[src/rtl/dffram_mbist.sv]
// dffram_mbist
// March C- built-in self-test controller for a single-port DFFRAM macro.
// It passes the system port through to the RAM while idle. On start it takes
// over the port and runs the six March C- elements, checking every read one
// cycle after it is issued. It keeps first-failure diagnostics until the next start.

module dffram_mbist #(
    parameter int unsigned   AW           = 7,
    parameter int unsigned   DW           = 32,
    parameter logic [DW-1:0] PATTERN      = '0,
    parameter bit            STOP_ON_FAIL = 1'b0
) (
    input  logic              CLK,
    input  logic              RST,

    input  logic              start,
    output logic              busy,
    output logic              done,
    output logic              pass,
    output logic [AW-1:0]     fail_addr,
    output logic [2:0]        fail_elem,
    output logic [DW-1:0]     fail_data,

    input  logic [DW/8-1:0]   sys_WE0,
    input  logic              sys_EN0,
    input  logic [AW-1:0]     sys_A0,
    input  logic [DW-1:0]     sys_Di0,
    output logic [DW-1:0]     sys_Do0,

    output logic [DW/8-1:0]   WE0,
    output logic              EN0,
    output logic [AW-1:0]     A0,
    output logic [DW-1:0]     Di0,
    input  logic [DW-1:0]     Do0
);

    typedef enum logic [1:0] {
        S_IDLE  = 2'd0,
        S_RUN   = 2'd1,
        S_DRAIN = 2'd2,
        S_DONE  = 2'd3
    } state_t;

    localparam logic [AW-1:0] ADDR_MAX = '1;
    localparam logic [AW-1:0] ADDR_ONE = {{(AW-1){1'b0}}, 1'b1};
    localparam logic [2:0]    ELEM_LAST = 3'd5;

    state_t state_q, state_d;

    // Sequencing: address within the element, element index 0..5, and which
    // half of a read/write pair is being issued.
    logic [AW-1:0]   addr_q, addr_d;
    logic [2:0]      elem_q, elem_d;
    logic            phase_q, phase_d;

    // Read-check pipeline: describes the read issued in the previous cycle.
    logic            pipeValid_q, pipeValid_d;
    logic [DW-1:0]   pipeExp_q, pipeExp_d;
    logic [AW-1:0]   pipeAddr_q, pipeAddr_d;
    logic [2:0]      pipeElem_q, pipeElem_d;

    // Result and first-failure diagnostics.
    logic            pass_q, pass_d;
    logic [AW-1:0]   failAddr_q, failAddr_d;
    logic [2:0]      failElem_q, failElem_d;
    logic [DW-1:0]   failData_q, failData_d;

    // Decode of the operation selected by the current counters.
    logic            isPair;
    logic            opWrite;
    logic            descending;
    logic            addrEnd;
    logic            opLast;
    logic            lastOp;
    logic [DW-1:0]   wrData;
    logic [DW-1:0]   rdExp;
    logic            mismatch;

    // Port values the BIST drives while it owns the RAM.
    logic            bistOwns;
    logic            bistEn;
    logic [DW/8-1:0] bistWe;
    logic [AW-1:0]   bistA;
    logic [DW-1:0]   bistDi;

    // Decode the current March op.
    // E1..E4 are read/write pairs, E3/E4 walk downwards, and the odd
    // elements write the inverted background.
    always_comb begin
        isPair     = (elem_q >= 3'd1) && (elem_q <= 3'd4);
        opWrite    = (elem_q == 3'd0) || (isPair && phase_q);
        descending = (elem_q == 3'd3) || (elem_q == 3'd4);
        addrEnd    = descending ? (addr_q == '0) : (addr_q == ADDR_MAX);
        opLast     = isPair ? phase_q : 1'b1;
        lastOp     = (elem_q == ELEM_LAST) && addrEnd;
        wrData     = ((elem_q == 3'd1) || (elem_q == 3'd3)) ? ~PATTERN : PATTERN;
        rdExp      = ((elem_q == 3'd2) || (elem_q == 3'd4)) ? ~PATTERN : PATTERN;
        mismatch   = pipeValid_q && (Do0 != pipeExp_q);
    end

    // Next FSM state.
    // A mismatch can end the run early, and DRAIN leaves one cycle for the
    // final read to be checked.
    always_comb begin
        state_d = state_q;
        case (state_q)
            S_IDLE: begin
                if (start) begin
                    state_d = S_RUN;
                end
            end
            S_RUN: begin
                if (STOP_ON_FAIL && mismatch) begin
                    state_d = S_DONE;
                end else if (lastOp) begin
                    state_d = S_DRAIN;
                end
            end
            S_DRAIN: state_d = S_DONE;
            S_DONE:  state_d = S_IDLE;
            default: state_d = S_IDLE;
        endcase
    end

    // Advance the address, element and pair-phase counters.
    // The address wraps only at element boundaries. The next element starts
    // at N-1 when it walks downwards.
    always_comb begin
        addr_d  = addr_q;
        elem_d  = elem_q;
        phase_d = phase_q;
        case (state_q)
            S_IDLE: begin
                if (start) begin
                    addr_d  = '0;
                    elem_d  = 3'd0;
                    phase_d = 1'b0;
                end
            end
            S_RUN: begin
                if (!opLast) begin
                    phase_d = 1'b1;
                end else begin
                    phase_d = 1'b0;
                    if (addrEnd) begin
                        if (elem_q == ELEM_LAST) begin
                            elem_d = 3'd0;
                            addr_d = '0;
                        end else begin
                            elem_d = elem_q + 3'd1;
                            addr_d = ((elem_q == 3'd2) || (elem_q == 3'd3)) ? ADDR_MAX : '0;
                        end
                    end else begin
                        addr_d = descending ? (addr_q - ADDR_ONE) : (addr_q + ADDR_ONE);
                    end
                end
            end
            default: ;
        endcase
    end

    // Record what the read issued this cycle should return next cycle.
    always_comb begin
        pipeValid_d = (state_q == S_RUN) && !opWrite;
        pipeExp_d   = rdExp;
        pipeAddr_d  = addr_q;
        pipeElem_d  = elem_q;
    end

    // Update the pass flag and diagnostics.
    // A start clears them. Only the first mismatch is captured, because
    // pass is still 1 at that point.
    always_comb begin
        pass_d     = pass_q;
        failAddr_d = failAddr_q;
        failElem_d = failElem_q;
        failData_d = failData_q;
        if ((state_q == S_IDLE) && start) begin
            pass_d     = 1'b1;
            failAddr_d = '0;
            failElem_d = 3'd0;
            failData_d = '0;
        end else if (mismatch && pass_q) begin
            pass_d     = 1'b0;
            failAddr_d = pipeAddr_q;
            failElem_d = pipeElem_q;
            failData_d = Do0;
        end
    end

    // Drive the RAM port.
    // The BIST keeps ownership through DRAIN and DONE with the RAM disabled,
    // so system traffic never slips in before the test has fully wound down.
    always_comb begin
        bistOwns = (state_q != S_IDLE);
        bistEn   = (state_q == S_RUN);
        bistWe   = ((state_q == S_RUN) && opWrite) ? '1 : '0;
        bistA    = addr_q;
        bistDi   = ((state_q == S_RUN) && opWrite) ? wrData : '0;
        if (bistOwns) begin
            WE0 = bistWe;
            EN0 = bistEn;
            A0  = bistA;
            Di0 = bistDi;
        end else begin
            WE0 = sys_WE0;
            EN0 = sys_EN0;
            A0  = sys_A0;
            Di0 = sys_Di0;
        end
    end

    // FSM state register.
    always_ff @(posedge CLK or posedge RST) begin
        if (RST) begin
            state_q <= S_IDLE;
        end else begin
            state_q <= state_d;
        end
    end

    // Sequencing counter registers.
    always_ff @(posedge CLK or posedge RST) begin
        if (RST) begin
            addr_q  <= '0;
            elem_q  <= 3'd0;
            phase_q <= 1'b0;
        end else begin
            addr_q  <= addr_d;
            elem_q  <= elem_d;
            phase_q <= phase_d;
        end
    end

    // Read-check pipeline registers.
    always_ff @(posedge CLK or posedge RST) begin
        if (RST) begin
            pipeValid_q <= 1'b0;
            pipeExp_q   <= '0;
            pipeAddr_q  <= '0;
            pipeElem_q  <= 3'd0;
        end else begin
            pipeValid_q <= pipeValid_d;
            pipeExp_q   <= pipeExp_d;
            pipeAddr_q  <= pipeAddr_d;
            pipeElem_q  <= pipeElem_d;
        end
    end

    // Result and diagnostic registers.
    always_ff @(posedge CLK or posedge RST) begin
        if (RST) begin
            pass_q     <= 1'b0;
            failAddr_q <= '0;
            failElem_q <= 3'd0;
            failData_q <= '0;
        end else begin
            pass_q     <= pass_d;
            failAddr_q <= failAddr_d;
            failElem_q <= failElem_d;
            failData_q <= failData_d;
        end
    end

    assign busy      = (state_q == S_RUN) || (state_q == S_DRAIN);
    assign done      = (state_q == S_DONE);
    assign pass      = pass_q;
    assign fail_addr = failAddr_q;
    assign fail_elem = failElem_q;
    assign fail_data = failData_q;
    assign sys_Do0   = Do0;

endmodule

[config.mk]
export PLATFORM = ihp-sg13g2
export DESIGN_NAME = dffram_mbist
export DESIGN_NICKNAME = d
export VERILOG_FILES = /design/src/rtl/dffram_mbist.sv
export SDC_FILE = /design/constraint.sdc
export NUM_CORES = 1
export LEC_CHECK = 0
export BUFFER_PORTS_ARGS = -buffer_cell sg13g2_buf_4
export CORE_ASPECT_RATIO = 1.25
export CORE_MARGIN = 35
export CORE_UTILIZATION = 52
export DETAILED_ROUTE_END_ITERATION = 10
export GPL_TIMING_DRIVEN = 0
export HOLD_SLACK_MARGIN = 0.12
export PLACE_DENSITY = 0.95
export SLEW_MARGIN = 25
export SYNTH_ARGS = -nofsm -noshare
export SYNTH_HDL_FRONTEND = slang
export SYNTH_SLANG_ARGS = --single-unit
export TNS_END_PERCENT = 30
[constraint.sdc]
create_clock -name CLK -period 2.8 [get_ports CLK]
set_input_delay 0.7 -clock CLK [delete_from_list [all_inputs] [get_ports CLK]]
set_output_delay 0.7 -clock CLK [all_outputs]
set_load 0.005 [all_outputs]
==> summary.txt, run 1 <==
Status
  • Status: finished, violations left
  • Failing checks: fanout limit

Global route
  • First-pass GRT wire length: 35800 um
  • GRT Util Overall: 0.0970
  • Total grt overflow: 0
  • Vias in the first global route: 4321
  • Largest net degree at the start of global routing: 17
  • Antenna violations before repair: 0

Timing
  • F_max: 396 MHz
  • RSZ-0062 raised after global routing: false
  • Setup TNS: 0 ns
  • Final setup fails: 0
  • Minimum clock period: 2.53 ns
  • Final critical-path share of the clock period: 0.902
  • Setup WS post-layout: 0.275 ns
  • Final hold slack: 0.237 ns
  • Worst-margin pin slew: 0.269 ns
  • Final Hold Viols: 0
  • Clock skew after layout: 0.00340 ns
  • Final Max Tran Viols: 0
  • Worst slew margin: 0.893
  • Max-fanout violation count: 1

Synth
  • Syn Nets: 524
  • Cell taking the most area after synthesis: dfrbpq_1
  • Post-synth top area share: 0.486
  • Synth Register Bits: 68
  • Mapped Area: 6850 um2
  • Syn Area/Cell: 15.4 um2
  • Ys flop type: dfrbpq_1
  • Sequential fraction of the synthesis area: 0.486
  • Synth cell types: 28
  • Yosys warns: 1
  • Post-Synthesis Cells: 445
  • Synth area leaders: dfrbpq_1, o21ai_1, a21o_1

Hold path
  • Hold path startpoint: elem_q[0]
  • Worst Hold Depth: 0
  • WHS Endpoint: pipeElem_q[0]
  • Worst min path class: reg2reg

Clock network
  • Clock sinks: 68
  • Clk Latency, worst-skew pair: 0.33 ns
  • CTS buffer count: 17
  • Clk buf depth: 2
  • CTS HTree Levels: 4
  • CTS tree: done
  • Clk root buf: buf_4
  • Post-CTS setup repair buffer count: 0
  • Hold-fix buffers, CTS: 0
  • Post-cts resize count: 0
  • Worst-path clk slew: 0.03 ns

Critical path
  • CP arrival: 1.83 ns
  • CP endpoint kind: primary output
  • CP Data Required Time: 2.10 ns
  • Critical R2R Launch: state_q[1]
  • Path type of the worst setup path: reg2out
  • Reg2reg setup slack: 0.81 ns
  • Setup crit start kind: flip-flop
  • Critical path startpoint: state_q[1]
  • Worst Reg-to-Reg Cells: 12
  • Worst R2R End: fail_data[5]
  • CP max FO: 8

Drt
  • Metal2 wire length: 11600 um
  • Metal4 wire len: 1460 um
  • Post-route ant nets: 0
  • Via count: 4474
  • Detailed Route WL: 25300 um
  • Drt first pass iters: 5
  • Avg WL per Cell: 35.4 um
  • Initial DRC Count: 323
  • Drc violations: 0
  • Vias per Instance: 6.26
  • Metal3 wire length: 12200 um

Place
  • HPWL after DPL: 20300 um
  • PortBufs: 199
  • Pre-CTS setup slack: 0.608 ns
  • RePlAce Congestion: 0.649

Floorplanning
  • Placeable Area: 12800 um2
  • Rows: 33
  • IO Count: 200
  • Tapcells: 0
  • Die width: 173 um
  • Initial Util: 0.537
  • Area of the die: 34200 um2
  • Die height: 198 um

Run
  • Max Cap Viol: 0

Cells and area
  • Layout Nets: 784
  • Post-Route Utilization: 0.823
  • Multi-input gate area: 2990 um2
  • Fillers: 437
  • FF/Latch Area: 3330 um2
  • P&R area growth vs syn: 53.3%
  • ANT cells: 0
  • Ratio of cells with drive above 1 in the final layout: 0.316

Power
  • Peak VDD IR: 4.05 mV
  • Leak pwr: 253 nW
  • Total power: 2.22 mW
  • Pwr/cell area: 211 nW/um2
worst max path at each step:
stage | end | slack [ns] | depth (start not counted)
2_1_floorplan | addr_q[0] | 0.70 | 1
3_3_place_gp | fail_data[20] | 0.29 | 2
3_5_place_dp | fail_elem[2] | 0.61 | 10
4_1_cts | Di0[19] | 0.28 | 10
5_1_grt | Di0[26] | 0.16 | 10
6_report | Di0[19] | 0.27 | 10
through the flow:
step,instance area (um2),instances
2_1_floorplan,6850,445
3_3_place_gp,9740,644
3_5_place_dp,10000,685
4_1_cts,10500,714
5_1_grt,10500,715
6_report,10500,715
cell families (layout without fill, tap and decap cells):
logic type      Yosys count  in the layout  share of synthesized area
compound gates          122            122                      0.184
xor+xnor                  1              1                    0.00212
simple gates            176            176                      0.231
mux                       7              7                     0.0188
flops                    68             68                      0.486
buf+inv                  71            341                     0.0773
sequential cells by signal, summed over array words and instances, names as in the netlist:
register and flops:
fail_data 32, addr_q 7, fail_addr 7, pipeAddr_q 7, elem_q 3, fail_elem 3
pipeElem_q 3, state_q 2, pass 1, phase_q 1, pipeExp_q 1, pipeValid_q 1
worst max-delay path, stage by stage (launching register included):
cell and delay, ns:
dfrbpq_1 0.17, buf_1 0.07, buf_1 0.13, nor2_1 0.15
buf_1 0.21, and4_1 0.20, buf_2 0.10, buf_1 0.09
buf_1 0.16, a21o_1 0.12, buf_4 0.09
report_power, final:
group | internal (mW) | switching [mW]
sequential | 1.30 | 0.00963
clock | 0.443 | 0.285
combinational | 0.110 | 0.0711
total | 1.85 | 0.366
cells in the mapped netlist (2+ instances only):
cell type and number:
dfrbpq_1 68, o21ai_1 61, nand2_1 56, buf_1 55, nand3_1 48, a21o_1 41, a21oi_1 16, nor2_1 15
nor3_1 12, and4_1 8, inv_1 8, buf_2 7, nand4_1 7, and3_1 6, mux2_1 6, nor4_1 5
a22oi_1 4, and2_1 4, nand2b_1 4, or2_1 4, nor2b_1 2, or3_1 2
routing by layer:
layer | GRT usage | share of wire | vias to the layer above
Metal2 | 0.229 | 0.46 | 2101
Metal5 | 0 | 0.0019 | -
Metal1 | - | - | 2122
Metal3 | 0.162 | 0.48 | 239
Metal4 | 0.00335 | 0.058 | 12
cell type report:
class / count / share of cell area
inverters: 8 / 0.00415
clock inverters: 12 / 0.00622
flip-flops and latches: 68 / 0.317
clock buffers: 17 / 0.0373
repair buffers: 241 / 0.304
multi-input cells: 306 / 0.285
plain buffers: 63 / 0.0463
placed cells by master (no fill, tap or decap), types with 5 or more instances in the layout:
cell | netlist | layout
a21o_1 | 41 | 41
a21oi_1 | 16 | 16
and3_1 | 6 | 6
and4_1 | 8 | 8
buf_1 | 55 | 97
buf_2 | 7 | 7
buf_4 | 0 | 200
buf_8 | 1 | 17
dfrbpq_1 | 68 | 68
inv_1 | 8 | 20
mux2_1 | 6 | 6
nand2_1 | 56 | 56
nand3_1 | 48 | 48
nand4_1 | 7 | 7
nor2_1 | 15 | 15
nor3_1 | 12 | 12
nor4_1 | 5 | 5
o21ai_1 | 61 | 61
Power figures use the tool's default switching activity.
==> inputs of run 2 (changes only) <==
CORE_UTILIZATION = 48   (was 52)
PLACE_DENSITY = 0.91   (was 0.95)
SETUP_SLACK_MARGIN = 0.5   (was default)
SKIP_CTS_REPAIR_TIMING = 1   (was default)
clock period = 2.86 ns   (was 2.8 ns; I/O delays follow)
==> summary.txt, run 2 (synthesis gave the netlist of run 1 again) <==
Status
  • Status: finished, violations left (unchanged)
  • Failing checks: fanout limit (unchanged)

Power
  • Switching share of power: 0.161 (was 0.165)
  • Flop pwr share: 0.593 (was 0.590)
  • Clock power frac: 0.326 (was 0.328)
  • Leak pwr: 298 nW (was 253 nW)
  • Total power: 2.16 mW (was 2.22 mW)
  • Logic gate share of total power: 0.082 (about the same)
  • Int Power: 1.81 mW (was 1.85 mW)
  • Pwr/cell area: 205 nW/um2 (was 211 nW/um2)
  • Peak VDD IR: 5.68 mV (was 4.05 mV)
  • Sw power: 349 uW (was 366 uW)

Global route
  • Most crowded layer after global routing: Metal2 (unchanged)
  • Metal3 Track Usage GR: 0.153 (was 0.162)
  • GR Util Metal4: 0.00156 (was 0.00335)
  • First-pass GRT wire length: 35300 um (was 35800 um)
  • Antenna violations before repair: 0 (unchanged)
  • Global-route track usage on Metal2: 0.209 (was 0.229)
  • Largest net degree at the start of global routing: 17 (unchanged)
  • Total grt overflow: 0 (unchanged)
  • GRT Util Overall: 0.0897 (was 0.0970)
  • Vias in the first global route: 4258 (was 4321)

Critical path
  • Setup crit start kind: flip-flop (unchanged)
  • CP arrival: 1.56 ns (was 1.83 ns)
  • Worst Reg-to-Reg Cells: 12 (unchanged)
  • CP Data Required Time: 2.14 ns (was 2.10 ns)
  • CP max FO: 8 (unchanged)
  • Path type of the worst setup path: reg2out (unchanged)
  • CP endpoint kind: primary output (unchanged)
  • Reg2reg setup slack: 1.06 ns (was 0.81 ns)
  • Critical R2R Launch: state_q[1] (unchanged)
  • Worst R2R End: fail_data[1] (was fail_data[5])

Hold path
  • Hold path startpoint: elem_q[1] (was elem_q[0])
  • Worst Hold Depth: 0 (unchanged)
  • Worst min path class: reg2reg (unchanged)
  • WHS Endpoint: pipeElem_q[1] (was pipeElem_q[0])

Place
  • Placed Area: 10000 um2 (about the same)
  • PortBufs: 199 (unchanged)
  • RePlAce Congestion: 0.630 (was 0.649)
  • DP Cell Count: 686 (was 685)
  • HPWL after DPL: 20800 um (was 20300 um)

Drt
  • Metal4 wire len: 1520 um (was 1460 um)
  • Avg WL per Cell: 34.7 um (was 35.4 um)
  • Post-route ant nets: 0 (unchanged)
  • Drc violations: 0 (unchanged)
  • Drt first pass iters: 4 (was 5)
  • Vias per Instance: 6.25 (was 6.26)
  • Metal3 wire length: 12200 um (about the same)
  • Metal2 wire length: 11100 um (was 11600 um)
  • Via count: 4476 (was 4474)
  • Detailed Route WL: 24900 um (was 25300 um)
  • Initial DRC Count: 418 (was 323)

Cells and area
  • Commonest non-fill, non-tap cells in the layout: buf_4, buf_1, dfrbpq_1, o21ai_1, nand2_1 (unchanged)
  • Fillers: 573 (was 437)
  • Ratio of cells with drive above 1 in the final layout: 0.328 (was 0.316)
  • ANT cells: 0 (unchanged)
  • Most common cell after layout, fill and taps aside: buf_4 (unchanged)
  • Non-Filler Instances: 716 (was 715)
  • Post-route cell area: 10600 um2 (was 10500 um2)
  • P&R area growth vs syn: 54.0% (was 53.3%)
  • Max reg flops: 32 (unchanged)
  • Layout Nets: 785 (was 784)

Timing
  • Final critical-path share of the clock period: 0.797
  • Minimum clock period: 2.28 ns
  • Setup TNS: 0 ns (unchanged)
  • Max-fanout violation count: 1 (unchanged)
  • Worst-margin pin slew: 0.275 ns (was 0.269 ns)
  • RSZ-0062 raised after global routing: true (was false)
  • Worst slew margin: 0.890 (was 0.893)
  • Clock skew after layout: 0.00524 ns (was 0.00340 ns)
  • Final Hold Viols: 0 (unchanged)
  • F_max: 439 MHz
  • Final hold slack: 0.204 ns (was 0.237 ns)
  • Final Max Tran Viols: 0 (unchanged)
  • Final setup fails: 0 (unchanged)

Floorplanning
  • Initial Util: 0.500 (was 0.537)
  • Rows: 34 (was 33)
  • Placeable Area: 13700 um2 (was 12800 um2)
  • Die width: 177 um (was 173 um)
  • Die height: 204 um (was 198 um)
  • Area of the die: 36000 um2 (was 34200 um2)
  • IO Count: 200 (unchanged)
  • Tapcells: 0 (unchanged)

Clock network
  • Clock sinks: 68 (unchanged)
  • CTS HTree Levels: 4 (unchanged)
  • Clk root buf: buf_4 (unchanged)
  • CTS tree: done (unchanged)
  • CTS buffer count: 17 (unchanged)
  • Worst-path clk slew: 0.03 ns (about the same)
  • Clk buf depth: 2 (unchanged)
  • Clk Latency, worst-skew pair: 0.33 ns (about the same)

Run
  • Max Cap Viol: 0 (unchanged)
## run 2: changes by cell type in the layout (fill, tap and decap cells not counted)
cell | before | now
buf_4 | 200 | 202
nor2_1 | 15 | 14
buf_8 | 17 | 18
buf_1 | 97 | 91
nor2_2 | 0 | 1
inv_2 | 0 | 1
buf_2 | 7 | 11
inv_1 | 20 | 19
## run 2: worst max-delay path by stage
stage,start,end,slack (ns),cells past startpoint
finish,state_q[1],A0[0],0.58,10
global route,state_q[1],A0[0],0.44,10
CTS,state_q[1],Di0[17],0.29,10
detailed placement,Do0[12],fail_data[13],0.65,10
global placement,RST,fail_data[17],0.31,2
floorplan,RST,addr_q[0],0.75,1
## run 2: cell type report
| type | count | area, um2 | area share |
|---|---|---|---|
| clock inverters | 12 | 65.3 | 0.00619 |
| flip-flops and latches | 68 | 3330 | 0.316 |
| inverters | 8 | 45.4 | 0.00430 |
| repair buffers | 242 | 3240 | 0.307 |
| plain buffers | 63 | 486 | 0.0461 |
| multi-input cells | 306 | 2990 | 0.284 |
| clock buffers | 17 | 392 | 0.0371 |
## run 2: power by group through the flow
stage	clock (mW)	combinational, mW	sequential (mW)
3_5_place_dp	0	0.175	1.29
6_report	0.704	0.177	1.28
5_1_grt	0.750	0.189	1.28
2_1_floorplan	0	0.0333	1.29
4_1_cts	0.714	0.178	1.28
3_3_place_gp	0	0.165	1.30
## run 2: routing by layer
| layer | up-vias | share of wire |
|---|---|---|
| Metal1 | 2131 | - |
| Metal2 | 2087 | 0.45 |
| Metal3 | 253 | 0.49 |
| Metal4 | 5 | 0.061 |
| Metal5 | - | 0.0018 |
## run 2: per-stage QoR
stage,utilization,worst slack [ns]
after floorplan,-,0.749
after global placement,0.711,0.314
after detailed placement,0.733,0.649
after CTS,0.767,0.294
after global routing,0.771,0.444
final,0.771,0.581
## run 2: critical path, stage by stage, from the launching register on
cell and delay [ns]:
dfrbpq_1 0.17, buf_1 0.08, buf_2 0.11, nor2_1 0.07, buf_2 0.11, buf_2 0.15, buf_1 0.12, buf_1 0.16
nand2_1 0.08, o21ai_1 0.06, buf_4 0.13
==> inputs of run 3 (changes only) <==
clock period = 2.26 ns   (was 2.86 ns; I/O delays follow)
==> summary.txt, run 3 (synthesis gave the netlist of run 1 again) <==
Clock network
  • Clk Latency, worst-skew pair: 0.33 ns (about the same)
  • Clk root buf: buf_4 (unchanged)
  • CTS HTree Levels: 4 (unchanged)
  • Worst-path clk slew: 0.03 ns (about the same)
  • Clock sinks: 68 (unchanged)
  • Clk buf depth: 2 (unchanged)
  • CTS buffer count: 17 (unchanged)
  • CTS tree: done (unchanged)

Drt
  • Detailed Route WL: 24600 um (was 24900 um)
  • Via count: 4458 (was 4476)
  • Drt first pass iters: 5 (was 4)
  • Metal4 wire len: 1070 um (was 1520 um)
  • Initial DRC Count: 303 (was 418)
  • Avg WL per Cell: 34.0 um (was 34.7 um)
  • Metal2 wire length: 11200 um (was 11100 um)
  • Post-route ant nets: 0 (unchanged)
  • Vias per Instance: 6.17 (was 6.25)
  • Drc violations: 0 (unchanged)
  • Metal3 wire length: 12300 um (was 12200 um)

Power
  • Pwr/cell area: 249 nW/um2 (was 205 nW/um2)
  • Peak VDD IR: 6.20 mV (was 5.68 mV)
  • Leak pwr: 295 nW (was 298 nW)

Floorplanning
  • Tapcells: 0 (unchanged)
  • IO Count: 200 (unchanged)
  • Die height: 204 um (unchanged)
  • Placeable Area: 13700 um2 (unchanged)
  • Rows: 34 (unchanged)
  • Die width: 177 um (unchanged)
  • Initial Util: 0.500 (unchanged)
  • Area of the die: 36000 um2 (unchanged)

Critical path
  • CP Data Required Time: 1.69 ns (was 2.14 ns)
  • CP max FO: 8 (unchanged)
  • Crit-path cells: buf_2 > buf_8 > nor2_2 > buf_8 > and4_1 > buf_8 > buf_8 > buf_16 > a21o_1 > buf_8 (was buf_1 > buf_2 > nor2_1 > buf_2 > buf_2 > buf_1 > buf_1 > nand2_1 > o21ai_1 > buf_4)
  • Setup crit start kind: flip-flop (unchanged)
  • CP endpoint kind: primary output (unchanged)
  • Path type of the worst setup path: reg2out (unchanged)
  • CP most frequent cell: buf_8
  • CP arrival: 1.40 ns (was 1.56 ns)
  • Slowest cell on crit path: dfrbpq_1 (unchanged)
  • Delay of the slowest cell on the worst path: 0.17 ns (about the same)

Cells and area
  • Multi-input gate area: 3000 um2 (was 2990 um2)
  • Post-Route Utilization: 0.798 (was 0.771)
  • P&R area growth vs syn: 59.5% (was 54.0%)
  • Layout Nets: 792 (was 785)
  • FF/Latch Area: 3330 um2 (about the same)
  • Most common cell after layout, fill and taps aside: buf_4 (unchanged)
  • Max reg flops: 32 (unchanged)
  • Ratio of cells with drive above 1 in the final layout: 0.340 (was 0.328)
  • Fillers: 507 (was 573)
  • Commonest non-fill, non-tap cells in the layout: buf_4, buf_1, dfrbpq_1, o21ai_1, nand2_1 (unchanged)
  • Post-route cell area: 10900 um2 (was 10600 um2)
  • ANT cells: 0 (unchanged)

Place
  • RePlAce Congestion: 0.631 (was 0.630)
  • Placed Area: 10000 um2 (about the same)
  • PortBufs: 199 (unchanged)
  • HPWL after DPL: 20700 um (was 20800 um)

Hold path
  • Worst min path class: reg2reg (unchanged)

Global route
  • Vias in the first global route: 4169 (was 4258)
  • Antenna violations before repair: 0 (unchanged)
  • First-pass GRT wire length: 33900 um (was 35300 um)
  • Total grt overflow: 0 (unchanged)
  • GRT Util Overall: 0.0859 (was 0.0897)
  • Largest net degree at the start of global routing: 17 (unchanged)

Timing
  • Clock skew after layout: 0.00306 ns (was 0.00524 ns)
  • Final critical-path share of the clock period: 0.868
  • Worst slew margin: 0.895 (was 0.890)
  • Setup TNS: 0 ns (unchanged)
  • Final hold slack: 0.207 ns (was 0.204 ns)
  • Final setup fails: 0 (unchanged)
  • Final Hold Viols: 0 (unchanged)
  • Minimum clock period: 1.96 ns
  • Final Max Tran Viols: 0 (unchanged)
  • Max-fanout violation count: 1 (unchanged)
  • Worst-margin pin slew: 0.264 ns (was 0.275 ns)
  • F_max: 510 MHz
  • RSZ-0062 raised after global routing: true (unchanged)

Status
  • Failing checks: fanout limit (unchanged)
  • Status: finished, violations left (unchanged)

Run
  • Max Cap Viol: 0 (unchanged)
==> run 3: cell count changes in the layout (fill, tap and decap cells not counted), sizes merged <==
cell,delta
buf,+7
==> run 3: final timing paths <==
path | endpoint | slack (ns) | cells past startpoint | startpoint
worst min register to register | pipeElem_q[1] | 0.21 | 0 | elem_q[1]
worst max-delay path | Di0[16] | 0.30 | 10 | state_q[1]
worst min-delay path | pipeElem_q[1] | 0.21 | 0 | elem_q[1]
min in group asynchronous | fail_data[0] | 0.78 | 4 | RST
max in group asynchronous | fail_data[29] | 1.12 | 5 | RST
worst max register to register | fail_data[9] | 0.66 | 12 | state_q[1]
==> run 3: cell type report <==
cell class                 count  area share
clock buffer                  17      0.0359
multi-input combinational    306       0.274
sequential                    68       0.305
buffer                        63      0.0530
clock inverter                12     0.00598
timing repair buffer         249       0.321
inverter                       8     0.00432
==> run 3: report_power, final <==
part	internal, mW	switching (mW)	total (mW)
clock network	0.549	0.334	0.883
registers	1.61	0.0106	1.62
logic	0.136	0.0845	0.221
total	2.30	0.429	2.73
==> run 3: per-layer routing <==
metal / GRT usage / part of all wire / up-vias
Metal2: 0.197 / 0.46 / 2096
Metal1: - / - / 2150
Metal3: 0.150 / 0.50 / 212
Metal5: 0 / 0 / -
Metal4: 0.00132 / 0.043 / 0
==> run 3: through the flow <==
| stage | std cells | power, mW | worst slack [ns] |
|---|---|---|---|
| floorplan | 445 | 1.68 | 0.691 |
| global placement | 644 | 1.84 | 0.368 |
| detailed placement | 686 | 1.86 | 0.239 |
| CTS | 715 | 2.74 | -0.110 |
| global route | 723 | 2.80 | 0.214 |
| finish | 723 | 2.73 | 0.298 |
==> run 3: worst max-delay path: cells and delay by family, from the launching register on <==
| family | cells | cell delay [ns] |
|---|---|---|
| AO/OA/AOI/OAI | 1 | 0.10 |
| AND/OR/NAND/NOR | 2 | 0.22 |
| flip-flops | 1 | 0.17 |
| buffers and inverters | 7 | 0.59 |
